[src/rtl/bcd_step_counter_if.sv]
// rtl/bcd_step_counter_if.sv - control and digit-output bundle for bcd_step_counter
interface bcd_step_counter_if;
  logic       en;
  logic       up;
  logic       load;
  logic [3:0] load_val;
  logic       clr_err;
  logic [3:0] bcd;
  logic       step;
  logic       carry;
  logic       err;

  modport master (
    output en, up, load, load_val, clr_err,
    input  bcd, step, carry, err
  );

  modport slave (
    input  en, up, load, load_val, clr_err,
    output bcd, step, carry, err
  );
endinterface

[src/rtl/bcd_step_counter.sv]
// rtl/bcd_step_counter.sv - prescaled up/down BCD digit counter with load and sticky load error
module bcd_step_counter #(
  parameter int TICK_DIV = 4
) (
  input  logic               clk,
  input  logic               rst,
  bcd_step_counter_if.slave  bus
);

  localparam logic [3:0] PCNT_LAST = 4'(TICK_DIV - 1);

  logic [3:0] pcnt;
  logic [3:0] bcd_q;
  logic       step_q;
  logic       carry_q;
  logic       err_q;
  logic       load_legal;

  assign load_legal = (bus.load_val <= 4'd9);

  always_ff @(posedge clk) begin
    if (rst) begin
      pcnt    <= 4'd0;
      bcd_q   <= 4'd0;
      step_q  <= 1'b0;
      carry_q <= 1'b0;
      err_q   <= 1'b0;
    end else begin
      step_q  <= 1'b0;
      carry_q <= 1'b0;

      // An illegal load in the same cycle as clr_err must leave err set,
      // so the set is written after the clear.
      if (bus.clr_err)
        err_q <= 1'b0;
      if (bus.load && !load_legal)
        err_q <= 1'b1;

      if (bus.load) begin
        pcnt <= 4'd0;
        if (load_legal)
          bcd_q <= bus.load_val;
      end else if (bus.en) begin
        if (pcnt == PCNT_LAST) begin
          pcnt   <= 4'd0;
          step_q <= 1'b1;
          if (bus.up) begin
            if (bcd_q >= 4'd9) begin
              bcd_q   <= 4'd0;
              carry_q <= 1'b1;
            end else begin
              bcd_q <= bcd_q + 4'd1;
            end
          end else begin
            if (bcd_q == 4'd0) begin
              bcd_q   <= 4'd9;
              carry_q <= 1'b1;
            end else begin
              bcd_q <= bcd_q - 4'd1;
            end
          end
        end else begin
          pcnt <= pcnt + 4'd1;
        end
      end
    end
  end

  assign bus.bcd   = bcd_q;
  assign bus.step  = step_q;
  assign bus.carry = carry_q;
  assign bus.err   = err_q;

endmodule

[src/flat_wrapper.sv]
// flat-port wrapper written by rule: the top's interface ports become plain ports
module bcd_step_counter_flat 
#(
  parameter int TICK_DIV = 4
)
  (clk, rst, bus_en, bus_up, bus_load, bus_load_val, bus_clr_err, bus_bcd, bus_step, bus_carry, bus_err);
  bcd_step_counter_if bus_i ();
  input  logic clk;
  input  logic rst;
  input wire logic [$bits(bus_i.en)-1:0] bus_en;
  input wire logic [$bits(bus_i.up)-1:0] bus_up;
  input wire logic [$bits(bus_i.load)-1:0] bus_load;
  input wire logic [$bits(bus_i.load_val)-1:0] bus_load_val;
  input wire logic [$bits(bus_i.clr_err)-1:0] bus_clr_err;
  output wire logic [$bits(bus_i.bcd)-1:0] bus_bcd;
  output wire logic [$bits(bus_i.step)-1:0] bus_step;
  output wire logic [$bits(bus_i.carry)-1:0] bus_carry;
  output wire logic [$bits(bus_i.err)-1:0] bus_err;
  assign bus_i.en = bus_en;
  assign bus_i.up = bus_up;
  assign bus_i.load = bus_load;
  assign bus_i.load_val = bus_load_val;
  assign bus_i.clr_err = bus_clr_err;
  assign bus_bcd = bus_i.bcd;
  assign bus_step = bus_i.step;
  assign bus_carry = bus_i.carry;
  assign bus_err = bus_i.err;
  bcd_step_counter #(.TICK_DIV(TICK_DIV)) u_core (.clk(clk), .rst(rst), .bus(bus_i));
endmodule
[config.mk]
export PLATFORM = asap7
export DESIGN_NAME = bcd_step_counter_flat
export DESIGN_NICKNAME = d
export VERILOG_FILES = /design/src/rtl/bcd_step_counter_if.sv /design/src/rtl/bcd_step_counter.sv /design/src/flat_wrapper.sv
export SDC_FILE = /design/constraint.sdc
export NUM_CORES = 1
export LEC_CHECK = 0
export BUFFER_PORTS_ARGS = -buffer_cell BUFx2_ASAP7_75t_R
export CAP_MARGIN = 20
export CORE_UTILIZATION = 60
export CORNER = BC
export CTS_BUF_LIST = BUFx4_ASAP7_75t_R
export DETAILED_ROUTE_END_ITERATION = 6
export GPL_TIMING_DRIVEN = 0
export PLACE_DENSITY = 0.92
export SYNTH_ARGS = -nofsm -noshare
export SYNTH_HDL_FRONTEND = slang
export SYNTH_SLANG_ARGS = --single-unit
[constraint.sdc]
# times in ps, capacitances in fF
create_clock -name clk -period 475 [get_ports clk]
set_input_delay 95 -clock clk [delete_from_list [all_inputs] [get_ports clk]]
set_output_delay 95 -clock clk [all_outputs]
set_load 5 [all_outputs]
[asap7_excerpts/config.mk]
# From asap7/config.mk (excerpt)
# The design's config.mk overrides what is set with ?=.
export DONT_USE_CELLS          = *x1p*_ASAP7* *xp*_ASAP7*
export DONT_USE_CELLS          += SDF* ICG*
export PLACE_DENSITY ?= 0.60
export MIN_ROUTING_LAYER       ?= M2
export MIN_CLK_ROUTING_LAYER   ?= M4
export MAX_ROUTING_LAYER       ?= M7
[asap7_excerpts/tech.lef]
# From asap7/lef/asap7_tech_1x_201209.lef (excerpt)
LAYER M1
  TYPE ROUTING ;
  DIRECTION VERTICAL ;
  PITCH 0.036 ;
  WIDTH 0.018 ;
END M1
LAYER M2
  TYPE ROUTING ;
  DIRECTION HORIZONTAL ;
  WIDTH 0.018 ;
  PITCH 0.045 0.036 ;
END M2
LAYER M3
  TYPE ROUTING ;
  DIRECTION VERTICAL ;
  PITCH 0.036 ;
  WIDTH 0.018 ;
END M3
LAYER M4
  TYPE ROUTING ;
  DIRECTION HORIZONTAL ;
  PITCH 0.048 ;
  WIDTH 0.024 ;
END M4
LAYER M5
  TYPE ROUTING ;
  DIRECTION VERTICAL ;
  PITCH 0.048 ;
  WIDTH 0.024 ;
END M5
LAYER M6
  TYPE ROUTING ;
  DIRECTION HORIZONTAL ;
  PITCH 0.064 ;
  WIDTH 0.032 ;
END M6
LAYER M7
  TYPE ROUTING ;
  DIRECTION VERTICAL ;
  PITCH 0.064 ;
  WIDTH 0.032 ;
  TYPE ROUTING ;
  DIRECTION VERTICAL ;
END M7
# From asap7/lef/asap7sc7p5t_28_R_1x_220121a.lef (excerpt)
SITE asap7sc7p5t
  CLASS CORE ;
  SIZE 0.054 BY 0.270 ;
END asap7sc7p5t
[asap7_excerpts/setRC.tcl]
# From asap7/setRC.tcl (excerpt)
# Resistance in kohm and capacitance in fF, per um of wire. Final timing uses extracted values instead.
set_layer_rc -layer M2 -resistance 4.62311E-02 -capacitance 1.84542E-01
set_layer_rc -layer M3 -resistance 3.63251E-02 -capacitance 1.53955E-01
set_layer_rc -layer M4 -resistance 2.03083E-02 -capacitance 1.89434E-01
set_layer_rc -layer M5 -resistance 1.93005E-02 -capacitance 1.71593E-01
set_layer_rc -layer M6 -resistance 1.18619E-02 -capacitance 1.76146E-01
set_layer_rc -layer M7 -resistance 1.25311E-02 -capacitance 1.47030E-01
set_wire_rc -signal -resistance 3.23151E-02 -capacitance 1.73323E-01
set_wire_rc -clock -resistance 5.13971E-02 -capacitance 1.44549E-01
[asap7_excerpts/cells.lib]
/* Excerpt of the cell library that the flow read, with its values unchanged. Cells: for some kinds
   of gate, the type with the most instances after synthesis of the first run. Some cells of the
   worst setup path after synthesis of the first run are included. Some of that path's arcs have
   their delay table, with only the index points near the path's slews and loads. Of an arc's
   conditions, only those that set its delay on the path are kept. The other tables are samples, cut
   to their first index points. All files have the units and conditions of the first. Everything
   else is left out. */
/* asap7/lib/NLDM/asap7sc7p5t_AO_RVT_FF_nldm_211120.lib.gz */
library (asap7sc7p5t_AO_RVT_FF_nldm_211120) {
  delay_model : table_lookup;
  capacitive_load_unit (1,ff);
  leakage_power_unit : "1pW";
  time_unit : "1ps";
  voltage_unit : "1V";
  input_threshold_pct_fall : 50;
  input_threshold_pct_rise : 50;
  nom_temperature : 0;
  nom_voltage : 0.77;
  output_threshold_pct_fall : 50;
  output_threshold_pct_rise : 50;
  slew_lower_threshold_pct_fall : 10;
  slew_lower_threshold_pct_rise : 10;
  slew_upper_threshold_pct_fall : 90;
  slew_upper_threshold_pct_rise : 90;
  operating_conditions (PVT_0P77V_0C) {
    process : 1;
    temperature : 0;
    voltage : 0.77;
  }
  lu_table_template (delay_template_7x7_x1) {
    variable_1 : input_net_transition;
    variable_2 : total_output_net_capacitance;
  }
  cell (AO21x1_ASAP7_75t_R) {
    area : 0.08748;
    leakage_power () {
      value : 82.0151;
    }
    pin (Y) {
      direction : output;
      function : "(A1 * A2) + (B)";
    }
    pin (A1) {
      direction : input;
      capacitance : 0.620008;
      rise_capacitance : 0.620008;
      fall_capacitance : 0.611597;
    }
    pin (A2) {
      direction : input;
      capacitance : 0.634173;
      rise_capacitance : 0.634173;
      fall_capacitance : 0.634001;
    }
    pin (B) {
      direction : input;
      capacitance : 0.634463;
      rise_capacitance : 0.626818;
      fall_capacitance : 0.634463;
    }
  }
  cell (AO32x1_ASAP7_75t_R) {
    area : 0.11664;
    pin (Y) {
      direction : output;
      function : "(A1 * A2 * A3) + (B1 * B2)";
      timing () {
        related_pin : "B2";
        timing_sense : positive_unate;
        timing_type : combinational;
        when : "(A1 * A2 * !A3 * B1)";
        cell_fall (delay_template_7x7_x1) {
          index_1 ("5, 10");
          index_2 ("0.72, 1.44, 2.88");
          values ( \
            "20.9491, 23.4262, 27.5459", \
            "22.3644, 24.8512, 28.9608" \
          );
        }
      }
    }
    pin (A1) {
      direction : input;
      capacitance : 0.555933;
      rise_capacitance : 0.551033;
      fall_capacitance : 0.555933;
    }
    pin (A2) {
      direction : input;
      capacitance : 0.469737;
      rise_capacitance : 0.469737;
      fall_capacitance : 0.466388;
    }
    pin (A3) {
      direction : input;
      capacitance : 0.517448;
      rise_capacitance : 0.517448;
      fall_capacitance : 0.513832;
    }
    pin (B1) {
      direction : input;
      capacitance : 0.485909;
      rise_capacitance : 0.485159;
      fall_capacitance : 0.485909;
    }
    pin (B2) {
      direction : input;
      capacitance : 0.443089;
      rise_capacitance : 0.443089;
      fall_capacitance : 0.437955;
    }
  }
}
/* asap7/lib/NLDM/asap7sc7p5t_INVBUF_RVT_FF_nldm_220122.lib.gz */
library (asap7sc7p5t_INVBUF_RVT_FF_nldm_211120) {
  lu_table_template (delay_template_7x7_x1) {
    variable_1 : input_net_transition;
    variable_2 : total_output_net_capacitance;
  }
  cell (BUFx6f_ASAP7_75t_R) {
    area : 0.1458;
    pin (Y) {
      direction : output;
      function : "A";
      timing () {
        related_pin : "A";
        timing_sense : positive_unate;
        timing_type : combinational;
        cell_rise (delay_template_7x7_x1) {
          index_1 ("5, 10, 20");
          index_2 ("5.76, 11.52, 23.04");
          values ( \
            "12.8783, 15.8158, 21.211", \
            "14.4453, 17.3573, 22.7503", \
            "17.0001, 19.9247, 25.3504" \
          );
        }
      }
    }
    pin (A) {
      direction : input;
      capacitance : 1.33316;
      rise_capacitance : 1.33316;
      fall_capacitance : 1.32962;
    }
  }
  cell (INVx1_ASAP7_75t_R) {
    area : 0.04374;
    leakage_power () {
      value : 32.6162;
    }
    pin (Y) {
      direction : output;
      function : "!A";
    }
    pin (A) {
      direction : input;
      capacitance : 0.683716;
      rise_capacitance : 0.683678;
      fall_capacitance : 0.683716;
    }
  }
  cell (INVx4_ASAP7_75t_R) {
    area : 0.08748;
    pin (Y) {
      direction : output;
      function : "!A";
      timing () {
        related_pin : "A";
        timing_sense : negative_unate;
        timing_type : combinational;
        cell_fall (delay_template_7x7_x1) {
          index_1 ("10, 20, 40");
          index_2 ("2.88, 5.76");
          values ( \
            "5.67323, 7.83062", \
            "7.1301, 9.94438", \
            "8.92144, 12.7233" \
          );
        }
      }
    }
    pin (A) {
      direction : input;
      capacitance : 2.5933;
      rise_capacitance : 2.5933;
      fall_capacitance : 2.58961;
    }
  }
}
/* asap7/lib/NLDM/asap7sc7p5t_OA_RVT_FF_nldm_211120.lib.gz */
library (asap7sc7p5t_OA_RVT_FF_nldm_211120) {
  lu_table_template (delay_template_7x7_x1) {
    variable_1 : input_net_transition;
    variable_2 : total_output_net_capacitance;
  }
  cell (OA21x2_ASAP7_75t_R) {
    area : 0.10206;
    pin (Y) {
      direction : output;
      function : "(A1 * B) + (A2 * B)";
      timing () {
        related_pin : "B";
        timing_sense : positive_unate;
        timing_type : combinational;
        when : "(A1 * !A2)";
        cell_fall (delay_template_7x7_x1) {
          index_1 ("10, 20, 40");
          index_2 ("1.44, 2.88, 5.76");
          values ( \
            "14.1212, 16.2854, 20.017", \
            "17.225, 19.4093, 23.1649", \
            "21.69, 24.0173, 27.8848" \
          );
        }
      }
    }
    pin (A1) {
      direction : input;
      capacitance : 0.618357;
      rise_capacitance : 0.61012;
      fall_capacitance : 0.618357;
    }
    pin (A2) {
      direction : input;
      capacitance : 0.64849;
      rise_capacitance : 0.64849;
      fall_capacitance : 0.648421;
    }
    pin (B) {
      direction : input;
      capacitance : 0.636321;
      rise_capacitance : 0.636321;
      fall_capacitance : 0.629252;
    }
  }
}
/* asap7/lib/NLDM/asap7sc7p5t_SIMPLE_RVT_FF_nldm_211120.lib.gz */
library (asap7sc7p5t_SIMPLE_RVT_FF_nldm_250407) {
  lu_table_template (delay_template_7x7) {
    variable_1 : input_net_transition;
    variable_2 : total_output_net_capacitance;
  }
  cell (OR3x2_ASAP7_75t_R) {
    area : 0.10206;
    pin (Y) {
      direction : output;
      function : "(A) + (B) + (C)";
      timing () {
        related_pin : "A";
        timing_sense : positive_unate;
        timing_type : combinational;
        cell_fall (delay_template_7x7) {
          index_1 ("5, 10, 20");
          index_2 ("1.44, 2.88");
          values ( \
            "22.7368, 25.6574", \
            "23.9562, 26.8677", \
            "26.8068, 29.7121" \
          );
        }
      }
    }
    pin (A) {
      direction : input;
      capacitance : 0.654571;
      rise_capacitance : 0.654571;
      fall_capacitance : 0.653536;
    }
    pin (B) {
      direction : input;
      capacitance : 0.613134;
      rise_capacitance : 0.601292;
      fall_capacitance : 0.613134;
    }
    pin (C) {
      direction : input;
      capacitance : 0.643408;
      rise_capacitance : 0.630368;
      fall_capacitance : 0.643408;
    }
  }
}
/* asap7/lib/NLDM/asap7sc7p5t_SEQ_RVT_FF_nldm_220123.lib */
library (asap7sc7p5t_SEQ_RVT_FF_nldm_220123) {
  power_lut_template (passive_power_template_7x1) {
    variable_1 : input_transition_time;
  }
  cell (DFFHQNx1_ASAP7_75t_R) {
    area : 0.2916;
    leakage_power () {
      value : 150.698;
    }
    pin (QN) {
      direction : output;
      function : "IQN";
    }
    pin (CLK) {
      direction : input;
      capacitance : 0.52201;
      rise_capacitance : 0.517449;
      fall_capacitance : 0.52201;
      internal_power () {
        when : "(!D * !QN)";
        fall_power (passive_power_template_7x1) {
          index_1 ("5, 10");
          values ( \
            "0.729938, 0.724046" \
          );
        }
      }
    }
    pin (D) {
      direction : input;
      capacitance : 0.62135;
      rise_capacitance : 0.62135;
      fall_capacitance : 0.619256;
    }
    ff (IQN,IQNN) {
      clocked_on : "CLK";
      next_state : "!D";
    }
  }
}
* Yosys cells after proc, flatten, opt, wreduce, memory -nomap -nowiden *
Index checks and enable logic that the tools add are counted.

storage, ports and cells
  register bits = 11
  input port bits = 10
  output and inout port bits = 7

cells by class
  add/subtract/negate cells = 3
  order comparisons = 2
  equality and inequality tests = 2
  mux-type cells = 14
  bitwise logic cells = 2
  reductions and logical operators = 10

operators with widths
  kind                                                      count
  2-to-1 mux 4 bit                                          8
  adder 4 x 1 -> 4 bit, second input constant               2
  2-to-1 mux 1 bit                                          6
  nonzero test 2 bit                                        3
  == test 4 x 2 -> 1 bit, second input constant             1
  greater-or-equal comparator 4 bit, second input constant  1
  less-or-equal comparator 4 bit, second input constant     1
  logical NOT 4 bit                                         1
  OR reduction 4 bit                                        1
  subtractor 4 x 1 -> 4 bit, second input constant          1
  AND reduction 3 bit                                       1
  OR reduction 3 bit                                        1
  != test 2 x 1 -> 1 bit, second input constant             1
  inverter 1 bit                                            2
  OR reduction 2 bit                                        1
  logical AND 1 bit                                         1
  logical NOT 1 bit                                         1

* Depth between registers and ports, before layout *
Gate-level depths: netlist of the first run.

  depth after elaboration = 6
  gate-level depth with buffers = 6

* Least setup slack after synthesis of the first run *
No wires, ideal clock.

  path type = input to register
  from = in bus_load
  to = reg u_core.bcd_q[2], in the netlist u_core.bus.bcd[2]
  setup time = 9.2 ps
  arrival = 201.8 ps
  data required time = 465.8 ps
  slack = 264.0 ps
  stages on the path = 6
  path buffers = 1
  cell sequence = BUFx6f -> INVx4 -> OR3x2 -> OA21x2 -> OA211x2 -> AO32x1

on the way
  cells in the longest elaborated chain, start to end = 2
  elaborated cells on any way between the ends = 5

ends and longest elaborated chain
  what                                                                                  RTL line                source
  from (decl)                                                                           flat_wrapper.sv:12      input wire logic [$bits(bus_i.load)-1:0] bus_load;
  != test 2 x 1 -> 1 bit (no source line) / nonzero test 2 bit (equally long branches)  n/a
  AND reduction 3 bit (no source line)                                                  n/a
  to (signal assigned)                                                                  bcd_step_counter.sv:42  bcd_q <= bus.load_val;
  to (signal assigned)                                                                  bcd_step_counter.sv:52  bcd_q <= bcd_q + 4'd1;
  to (signal assigned)                                                                  bcd_step_counter.sv:59  bcd_q <= bcd_q - 4'd1;
  to (decl)                                                                             bcd_step_counter.sv:13  logic [3:0] bcd_q;

Parallel ways exist; a longest one is shown, timed or not.
A chain may end at the register's enable or synchronous reset.

* Final worst setup path of the first run *
  from = reg u_core.bcd_q[1], in the netlist u_core.bus.bcd[1]
  to = out bus_bcd[1]

RTL lines
  what       RTL line            source
  to (decl)  flat_wrapper.sv:15  output wire logic [$bits(bus_i.bcd)-1:0] bus_bcd;

No word-level cell between the ends.

* The excerpt's cells in the synthesized netlist of the first run *
cells by type
  library cell      count  area (um^2)
  INVx1             16     0.700
  DFFHQNx1          11     3.208
  AO21x1            9      0.787
  OA21x2            8      0.816
  BUFx6f            1      0.146
  AO32x1            1      0.117
  OR3x2             1      0.102
  INVx4             1      0.087
  other types (16)  44     4.403
  all cells         92     10.366

* Worst setup path after synthesis of the first run, arc by arc *
No wires, ideal clock.

launch
  path type = input to register
  arrival at the input port = 95.0 ps

arc by arc
  library cell  arc      edges         input transition (ps)  load capacitance (fF)  arc delay (ps)  arrival at the output (ps)
  BUFx6f        A -> Y   rise -> rise  0.0                    8.30                   12.6            107.6
  INVx4         A -> Y   rise -> fall  11.6                   2.24                   5.4             113.0
  OR3x2         A -> Y   fall -> fall  6.0                    2.64                   25.4            138.4
  OA21x2        B -> Y   fall -> fall  13.3                   1.66                   15.5            153.9
  OA211x2       C -> Y   fall -> fall  8.7                    0.44                   26.2            180.1
  AO32x1        B2 -> Y  fall -> fall  8.7                    0.62                   21.7            201.8

at the end point
  arrival = 201.8 ps
  data required time = 465.8 ps
  slack = 264.0 ps

==> results.cfg, run 1 <==
[clock_tree]
insertion_delay_ps = 36
htreeDepth = 1
cts_hold_buf = 0
cts_root_buf = BUFx4
cts_made_buffers = 3
clockBufferDepth = 2
cts_tree = done
cts_resized = 0
cts_setup_buffers = 0
clock_sinks = 11
clkTransAtPathRegs_ps = 12

[setup_path]
crit_fanout = 10
cp_common_cell = BUFx2
worst-path-buf-inv = 3
path_delay_family = buffers and inverters
slowest_stage = DFFHQNx1
critPathMaxStageDelay_ps = 35
endpoint_kind = output port
cp.required_ps = 380
crit_arrival_ps = 134
path_cells = BUFx2 > INVx1 > BUFx2
path_class = register to output port
start_kind = register

[routing]
postRouteAntennaNets = 0
first_pass_iters = 3
route.detailed.drc = 0
drtIter0Drc = 12
totalWireLength_um = 185
routedWlPerCell_um = 1.32
vias = 810
via_per_inst = 5.79

[floorplanning]
io_pins = 17
core-area_sq_um = 16.6
rows = 15
start_util = 0.624
dieWidth_um = 6.16
die_area_sq_um = 37.9
die-height_um = 6.16

[yosys]
syn_avg_cell_area_sq_um = 0.113
syn_nets = 102
ys_ff_latch = 11
ys_warn_count = 1
post_synth_fa_ha_maj_area_fraction = 0
synth_common_cells = 16 x INVx1, 11 x DFFHQNx1, 9 x AO21x1
synth_area_leaders = DFFHQNx1 31%, OA21x2 7.9%, AO21x1 7.6%, INVx1 6.8%, NOR2x1 6.8%
yosysMostFrequentCell = INVx1
synthCells = 92
synth_compound_area_frac = 0.304
synth_top_cell_by_area = DFFHQNx1
synth-simple-area-share = 0.245
synth.top_cell.area_share = 0.309
yosysSeqAreaShare = 0.309
synth-main-ff-cell = DFFHQNx1
synthArstFlopShare = 0
synth_xor_area_frac = 0.0155
synth_comb_area_leader = compound AO/OA/AOI/OAI gates
synth_cell_type_count = 24
syn_area_sq_um = 10.4

[sta]
timing_hold_violations_final = 0
fin_skew_ps = 1.69
drv_slew = 0
setup_violations = 0
relSlewSlack = 0.860
min_period_ps = 229
tightest_slew_ps = 44.8
tns_ps = 0
max_freq_ghz = 4.37
grt_setup_unrepaired = no
timing.final.crit_share = 0.482

[power_and_ir_drop]
cellLeakagePower_nw = 7.46
power_density_mw_per_mm2 = 7410
finalPower_w = 0.0000939
ir_drop_mv = 2.22

[grt]
grt.total_usage = 0.0717
overflow = 0
grt_pass1_wl_um = 327
grt_max_degree = 11
grt_pass1_vias = 821

[cells_and_area]
num-fill-cells = 87
nNetsFinal = 121
drive_above_1_share = 0.373
insertedDiodeCount = 0
fin_cells = 140
area_growth_pct = 22.2

[outcome]
status = completed

[flow_run]
drv_cap = 0

[placement]
port_buffers = 14
dp.cells = 136
dp_hpwl_um = 150
gp_congestion = 0.507

[worst_hold_path]
hold_path.class = register to register
==> metrics by stage <==
stage / area [sq um] / utilization / hold WS (ps) / setup slack (ps)
floorplan: 10.4 / - / 46.0 / 264
global placement: 12.3 / 0.738 / 47.2 / 257
detailed placement: 12.3 / 0.738 / 48.2 / 256
CTS: 12.7 / 0.762 / 49.4 / 246
global route: 12.7 / 0.762 / 51.2 / 241
finish: 12.7 / 0.762 / 49.6 / 246
==> flip-flops by register name, indices dropped and copies added (netlist names) <==
| register | cells |
|---|---|
| u_core.bus.bcd | 4 |
| u_core.pcnt | 4 |
| u_core.bus.err | 1 |
| u_core.bus.step | 1 |
| u_core.bus.carry | 1 |
==> layout make-up <==
class,instances,area (sq um),share of cell area
multi-input cells,58,5.85,0.461
flip-flops and latches,11,3.21,0.253
repair buffers,14,1.02,0.0806
well taps,30,0.875,0.0690
inverters,18,0.846,0.0667
plain buffers,5,0.467,0.0368
clock buffers,4,0.408,0.0322
==> layout by cell type, fill, tap and decap left out, drive strengths merged <==
cell    netlist  layout
NOR2          8       8
INV          18      18
OAI21         2       2
OA21          8       8
AOI21         1       1
BUF           5      23
DFFHQN       11      11
OA211         3       3
AND3          5       5
AO32          1       1
AND4          1       1
AND5          2       2
AO221         4       4
NAND2         4       4
OR3           5       5
AND2          3       3
AO21          9       9
XOR2          1       1
OAI22         1       1
==> path summary, 6_finish.rpt <==
path / from / to / cells after the start / slack (ps)
max: u_core.bus.bcd[1] / bus_bcd[1] / 3 / 246
min: u_core.bus.err / u_core.bus.err / 2 / 50
max reg2reg: u_core.pcnt[0] / u_core.bus.bcd[0] / 5 / 316
min reg2reg: u_core.bus.err / u_core.bus.err / 2 / 50
==> worst reg2reg max path, stage by stage, from the launching register on <==
cell and delay, ps:
DFFHQNx1 41, INVx1 16, AND5x1 33, OAI21x1 16, AO221x1 25, OA211x2 25
==> power by group <==
group	switching (W)	leakage, nW	total (W)	internal, W
Combinational	0.0000132	5.36	0.0000243	0.0000111
Clock	0.0000119	0.304	0.0000319	0.0000200
Sequential	0.00000103	1.80	0.0000378	0.0000368
==> per-layer routing <==
metal | GRT usage | routed length [um] | vias up
M1 | - | - | 349
M2 | 0.152 | 69 | 400
M3 | 0.138 | 92 | 48
M4 | 0.0355 | 17 | 13
M5 | 0.0267 | 6 | 0
M6 | 0 | 0 | 0
M7 | 0 | 0 | -
==> cells by family after synthesis <==
group	count (synthesis)
xor gates and xnor gates	1
buffers and inverters	23
AOI/OAI and AO/OA	29
and+or+nand+nor	28
DFF	11
Note: power is estimated with default switching activity, not from simulation.
==> inputs of run 2 (changes only) <==
- CORE_UTILIZATION: 60 -> 56
- PLACE_DENSITY: 0.92 -> 0.87
- clock period: 475 -> 240 ps (I/O delays scaled with it)
==> run 2 against run 1 <==
  * Sequential share of layout area unchanged
  * Critical path depth fell by 1
  * Clock skew fell by 0.60 ps
  * Hold slack worse by 27 ps
  * Sequential cell count unchanged
  * Sequential power up 98%
  * Critical endpoint is now bus_bcd[0]
  * Largest power group unchanged
==> results.cfg, run 2 (synthesis results as in run 1) <==
[cells_and_area]
design_area_sq_um = 12.7
final_cell_mix = 16 x INVx1, 16 x BUFx2, 11 x DFFHQNx1, 9 x AO21x1
nNetsFinal = 121
fin_cells = 140
area_growth_pct = 22.2
final_util = 0.733
drive_above_1_share = 0.373
insertedDiodeCount = 0

[placement]
dp.cells = 136
dp_hpwl_um = 147
dpl_cell_area_sq_um = 12.3
pre_cts_ws_ps = 67.7
port_buffers = 14
gp_congestion = 0.458

[worst_hold_path]
hold_path.class = primary input to register
hold_depth = 2

[routing]
routedWlPerCell_um = 1.34
postRouteAntennaNets = 0
vias = 820
first_pass_iters = 2
via_per_inst = 5.86
drtIter0Drc = 30
route.detailed.drc = 0
totalWireLength_um = 187

[sta]
min_period_ps = 183
tightest_slew_ps = 44.6
tns_ps = 0
timing_hold_violations_final = 0
relSlewSlack = 0.861
fin_ws_ps = 57.1
setup_violations = 0
timing.final.crit_share = 0.762
drv_slew = 0
fin_skew_ps = 1.09
max_freq_ghz = 5.47
grt_setup_unrepaired = no

[setup_path]
crit_arrival_ps = 135
rr_worst_depth = 5
endpoint_kind = output port
cp.required_ps = 192
crit_fanout = 7
path_class = register to output port
start_kind = register

[outcome]
status = completed

[grt]
grt_pass1_wl_um = 318
grt.total_usage = 0.0611
use_m2 = 0.138
grt_max_degree = 11
grt_util_m4 = 0.0175
grt_pass1_vias = 778
m3_usage = 0.113
overflow = 0
busiest_layer = M2

[clock_tree]
cts_resized = 0
cts_tree = done
htreeDepth = 1
clock_sinks = 11
cts_hold_buf = 0
cts_made_buffers = 3
insertion_delay_ps = 36
clockBufferDepth = 2
cts_root_buf = BUFx4
cts_setup_buffers = 0
clkTransAtPathRegs_ps = 12

[floorplanning]
io_pins = 17
dieWidth_um = 6.30
start_util = 0.600
die-height_um = 6.30
die_area_sq_um = 39.7
core-area_sq_um = 17.3
rows = 15

[power_and_ir_drop]
cellLeakagePower_nw = 7.46
power_density_mw_per_mm2 = 14700
ir_drop_mv = 4.02

[flow_run]
drv_cap = 0
run 2: final cells by class:
type | instances | area [sq um]
multi-input combinational | 58 | 5.85
clock buffer | 4 | 0.408
sequential | 11 | 3.21
fill | 96 | 4.61
timing repair buffer | 14 | 1.02
buffer | 5 | 0.467
inverter | 18 | 0.846
tap | 30 | 0.875
run 2: worst paths after layout:
kind	end	startpoint	slack, ps
setup reg to reg	u_core.bus.bcd[0]	u_core.pcnt[0]	79
hold / removal	u_core.bus.bcd[3]	rst	23
setup / recovery	bus_bcd[0]	u_core.bus.bcd[0]	57
hold reg to reg	u_core.bus.err	u_core.bus.err	48
run 2: worst max-delay path, cell delays in order (launching register included):
cell and delay (ps):
DFFHQNx1 52, INVx1 21, BUFx2 24
run 2: metrics by stage:
step | hold slack [ps] | power (W)
6_report | 22.7 | 0.000186
5_1_grt | 22.8 | 0.000191
4_1_cts | 22.5 | 0.000187
3_5_place_dp | 47.7 | 0.000124
3_3_place_gp | 47.0 | 0.000124
2_1_floorplan | 42.7 | 0.000115
run 2: power by group:
| part | switching (W) | internal, W | total (W) | leakage (nW) |
|---|---|---|---|---|
| registers | 0.00000204 | 0.0000727 | 0.0000748 | 1.80 |
| logic | 0.0000258 | 0.0000219 | 0.0000477 | 5.36 |
| clock network | 0.0000243 | 0.0000396 | 0.0000639 | 0.304 |
run 2: metal layers:
layer,routed length (um),up-vias,share of wire
M7,0,-,0
M6,0,0,0
M1,-,349,-
M5,7,0,0.037
M4,15,10,0.080
M3,85,39,0.45
M2,78,422,0.42
==> inputs of run 3 (changes only) <==
- ABC_AREA: unset -> 1
- CORE_UTILIZATION: 56 -> 57
- clock period: 240 -> 178 ps (I/O delays scaled with it)
==> run 3 against run 2 <==
  * Sequential cell count stayed put
  * Sequential share of layout area is 3.0 points lower
  * Routed wire length is 2.1% lower
  * Combinational power is 65% higher
  * Clock power is 21% higher
  * Non-clock buffer count is 1 lower
  * Critical path depth is 1 higher
  * Global-route usage hardly changed
  * Synthesized cell count is 12% higher
  * Critical path type unchanged
==> results.cfg, run 3 <==
[outcome]
status = completed

[cells_and_area]
nNetsFinal = 133
multi_input_area_sq_um = 7.44
regArea_sq_um = 3.21
drive_above_1_share = 0.352
insertedDiodeCount = 0
area_growth_pct = 20.0
final_common_cell = NAND2x1
final_util = 0.733
num-fill-cells = 105
final_cell_mix = 16 x NAND2x1, 15 x BUFx2, 13 x OAI21x1, 11 x INVx1, 11 x DFFHQNx1

[power_and_ir_drop]
ir_drop_mv = 5.08
power_density_mw_per_mm2 = 17900
cellLeakagePower_nw = 8.46

[setup_path]
path_depth = 3
endpoint_kind = output port
cp.required_ps = 142
path_class = register to output port
start_kind = register
crit_arrival_ps = 128
path_delay_family = buffers and inverters
rr_worst_depth = 6
crit_fanout = 6
slowest_stage = DFFHQNx1
path_cells = BUFx4f > INVx2 > BUFx2
critPathMaxStageDelay_ps = 36
worst-path-buf-inv = 3

[yosys]
ys_warn_count = 1
synth-main-ff-cell = DFFHQNx1
syn_nets = 113
synth_common_cells = 16 x NAND2x1, 13 x OAI21x1, 11 x DFFHQNx1, 11 x INVx1, 9 x NOR2x1
ys_ff_latch = 11
yosysSeqAreaShare = 0.268
syn_area_sq_um = 12.0
synth.top_cell.area_share = 0.268
syn_avg_cell_area_sq_um = 0.116
synthCells = 103
synth_top_cell_by_area = DFFHQNx1
synthArstFlopShare = 0
yosysMostFrequentCell = NAND2x1
synth_area_leaders = DFFHQNx1 27%, OAI21x1 13%, NAND2x1 12%, AOI21x1 6.8%, NOR2x1 6.6%
synth_cell_type_count = 23

[clock_tree]
clock_sinks = 11
clockBufferDepth = 2
insertion_delay_ps = 36
cts_hold_buf = 0
clkTransAtPathRegs_ps = 13
cts_root_buf = BUFx4
cts_setup_buffers = 0
cts_made_buffers = 3
cts_resized = 0
cts_tree = done
htreeDepth = 1

[routing]
drtIter0Drc = 17
routedWlPerCell_um = 1.19
first_pass_iters = 3
wl_m3_um = 85
via_per_inst = 5.44
top_layer_used = M5
postRouteAntennaNets = 0
wl_m4_um = 25
wl_m2_um = 66
route.detailed.drc = 0
totalWireLength_um = 183
vias = 838

[sta]
timing.final.crit_share = 0.922
tightest_slew_ps = 55.0
min_period_ps = 164
relSlewSlack = 0.828
drv_slew = 0
max_freq_ghz = 6.10
grt_setup_unrepaired = no
tns_ps = 0
fin_skew_ps = 1.38
timing_hold_violations_final = 0
setup_violations = 0

[grt]
overflow = 0
grt.total_usage = 0.0609
grt_pass1_wl_um = 333
grt_pass1_vias = 829
grt_max_degree = 8

[floorplanning]
core-area_sq_um = 19.6
die-height_um = 6.58
io_pins = 17
start_util = 0.611
rows = 16
dieWidth_um = 6.58
die_area_sq_um = 43.3

[placement]
gp_congestion = 0.479
port_buffers = 15
dp_hpwl_um = 159

[flow_run]
drv_cap = 0

[worst_hold_path]
hold_depth = 2
hold_path.class = primary input to register
run 3: changes by cell type in the layout (fill, tap and decap cells not counted), sizes merged, moves of 3 or more:
cell | previous run | this run
NOR2 | 8 | 12
AOI21 | 1 | 7
OA211 | 3 | 0
OR3 | 5 | 1
OA21 | 8 | 4
AO221 | 4 | 0
AO21 | 9 | 1
NAND2 | 4 | 17
OAI21 | 2 | 13
NAND3 | 0 | 4
run 3: layer usage:
layer  vias up  global-route usage
M7           -                   0
M6           0                   0
M5           0              0.0213
M4           9              0.0376
M3          39               0.113
M2         429               0.128
M1         361                   -
run 3: through the flow:
step	hold WS [ps]	std cells	area (sq um)	power (W)	setup WS, ps
floorplan	30.3	103	12.0	0.000170	25.6
global placement	43.5	150	14.0	0.000182	26.4
detailed placement	43.4	150	14.0	0.000184	25.3
CTS	4.11	154	14.4	0.000259	13.5
global route	2.68	154	14.4	0.000266	9.53
finish	4.13	154	14.4	0.000258	13.9
run 3: worst register-to-register path, stage by stage (launching register included):
cell	delay, ps
DFFHQNx1	53
NAND2x1	33
NOR3x1	16
OAI21x1	13
NOR2x1	10
NOR2x1	13
NOR2x2	8
run 3: logic make-up after synthesis:
| group | synth area share |
|---|---|
| AND/OR/NAND/NOR | 0.385 |
| AO/OA/AOI/OAI | 0.236 |
| flip-flops | 0.268 |
| buffers and inverters | 0.111 |
run 3: area by class of cell:
| cell class | count | share of cell area |
|---|---|---|
| buffer | 3 | 0.0244 |
| clock buffer | 3 | 0.0213 |
| clock inverter | 1 | 0.00406 |
| inverter | 19 | 0.0680 |
| multi-input combinational | 70 | 0.518 |
| sequential | 11 | 0.223 |
| tap | 32 | 0.0650 |
| timing repair buffer | 15 | 0.0761 |
run 3: worst paths after layout:
path                startpoint                 to  slack [ps]
min                        rst  u_core.bus.bcd[0]           4
max          u_core.bus.bcd[3]         bus_bcd[3]          14
max reg2reg  u_core.bus.bcd[0]  u_core.bus.bcd[2]          31
min reg2reg     u_core.pcnt[3]     u_core.pcnt[3]          48
run 3: report_power, final:
group / internal [W] / leakage (nW) / total [W] / switching [W]
clock: 0.0000420 / 0.261 / 0.0000772 / 0.0000352
combinational: 0.0000285 / 6.40 / 0.0000785 / 0.0000500
sequential: 0.0000980 / 1.80 / 0.000102 / 0.00000375
total: 0.000169 / 8.46 / 0.000258 / 0.0000890
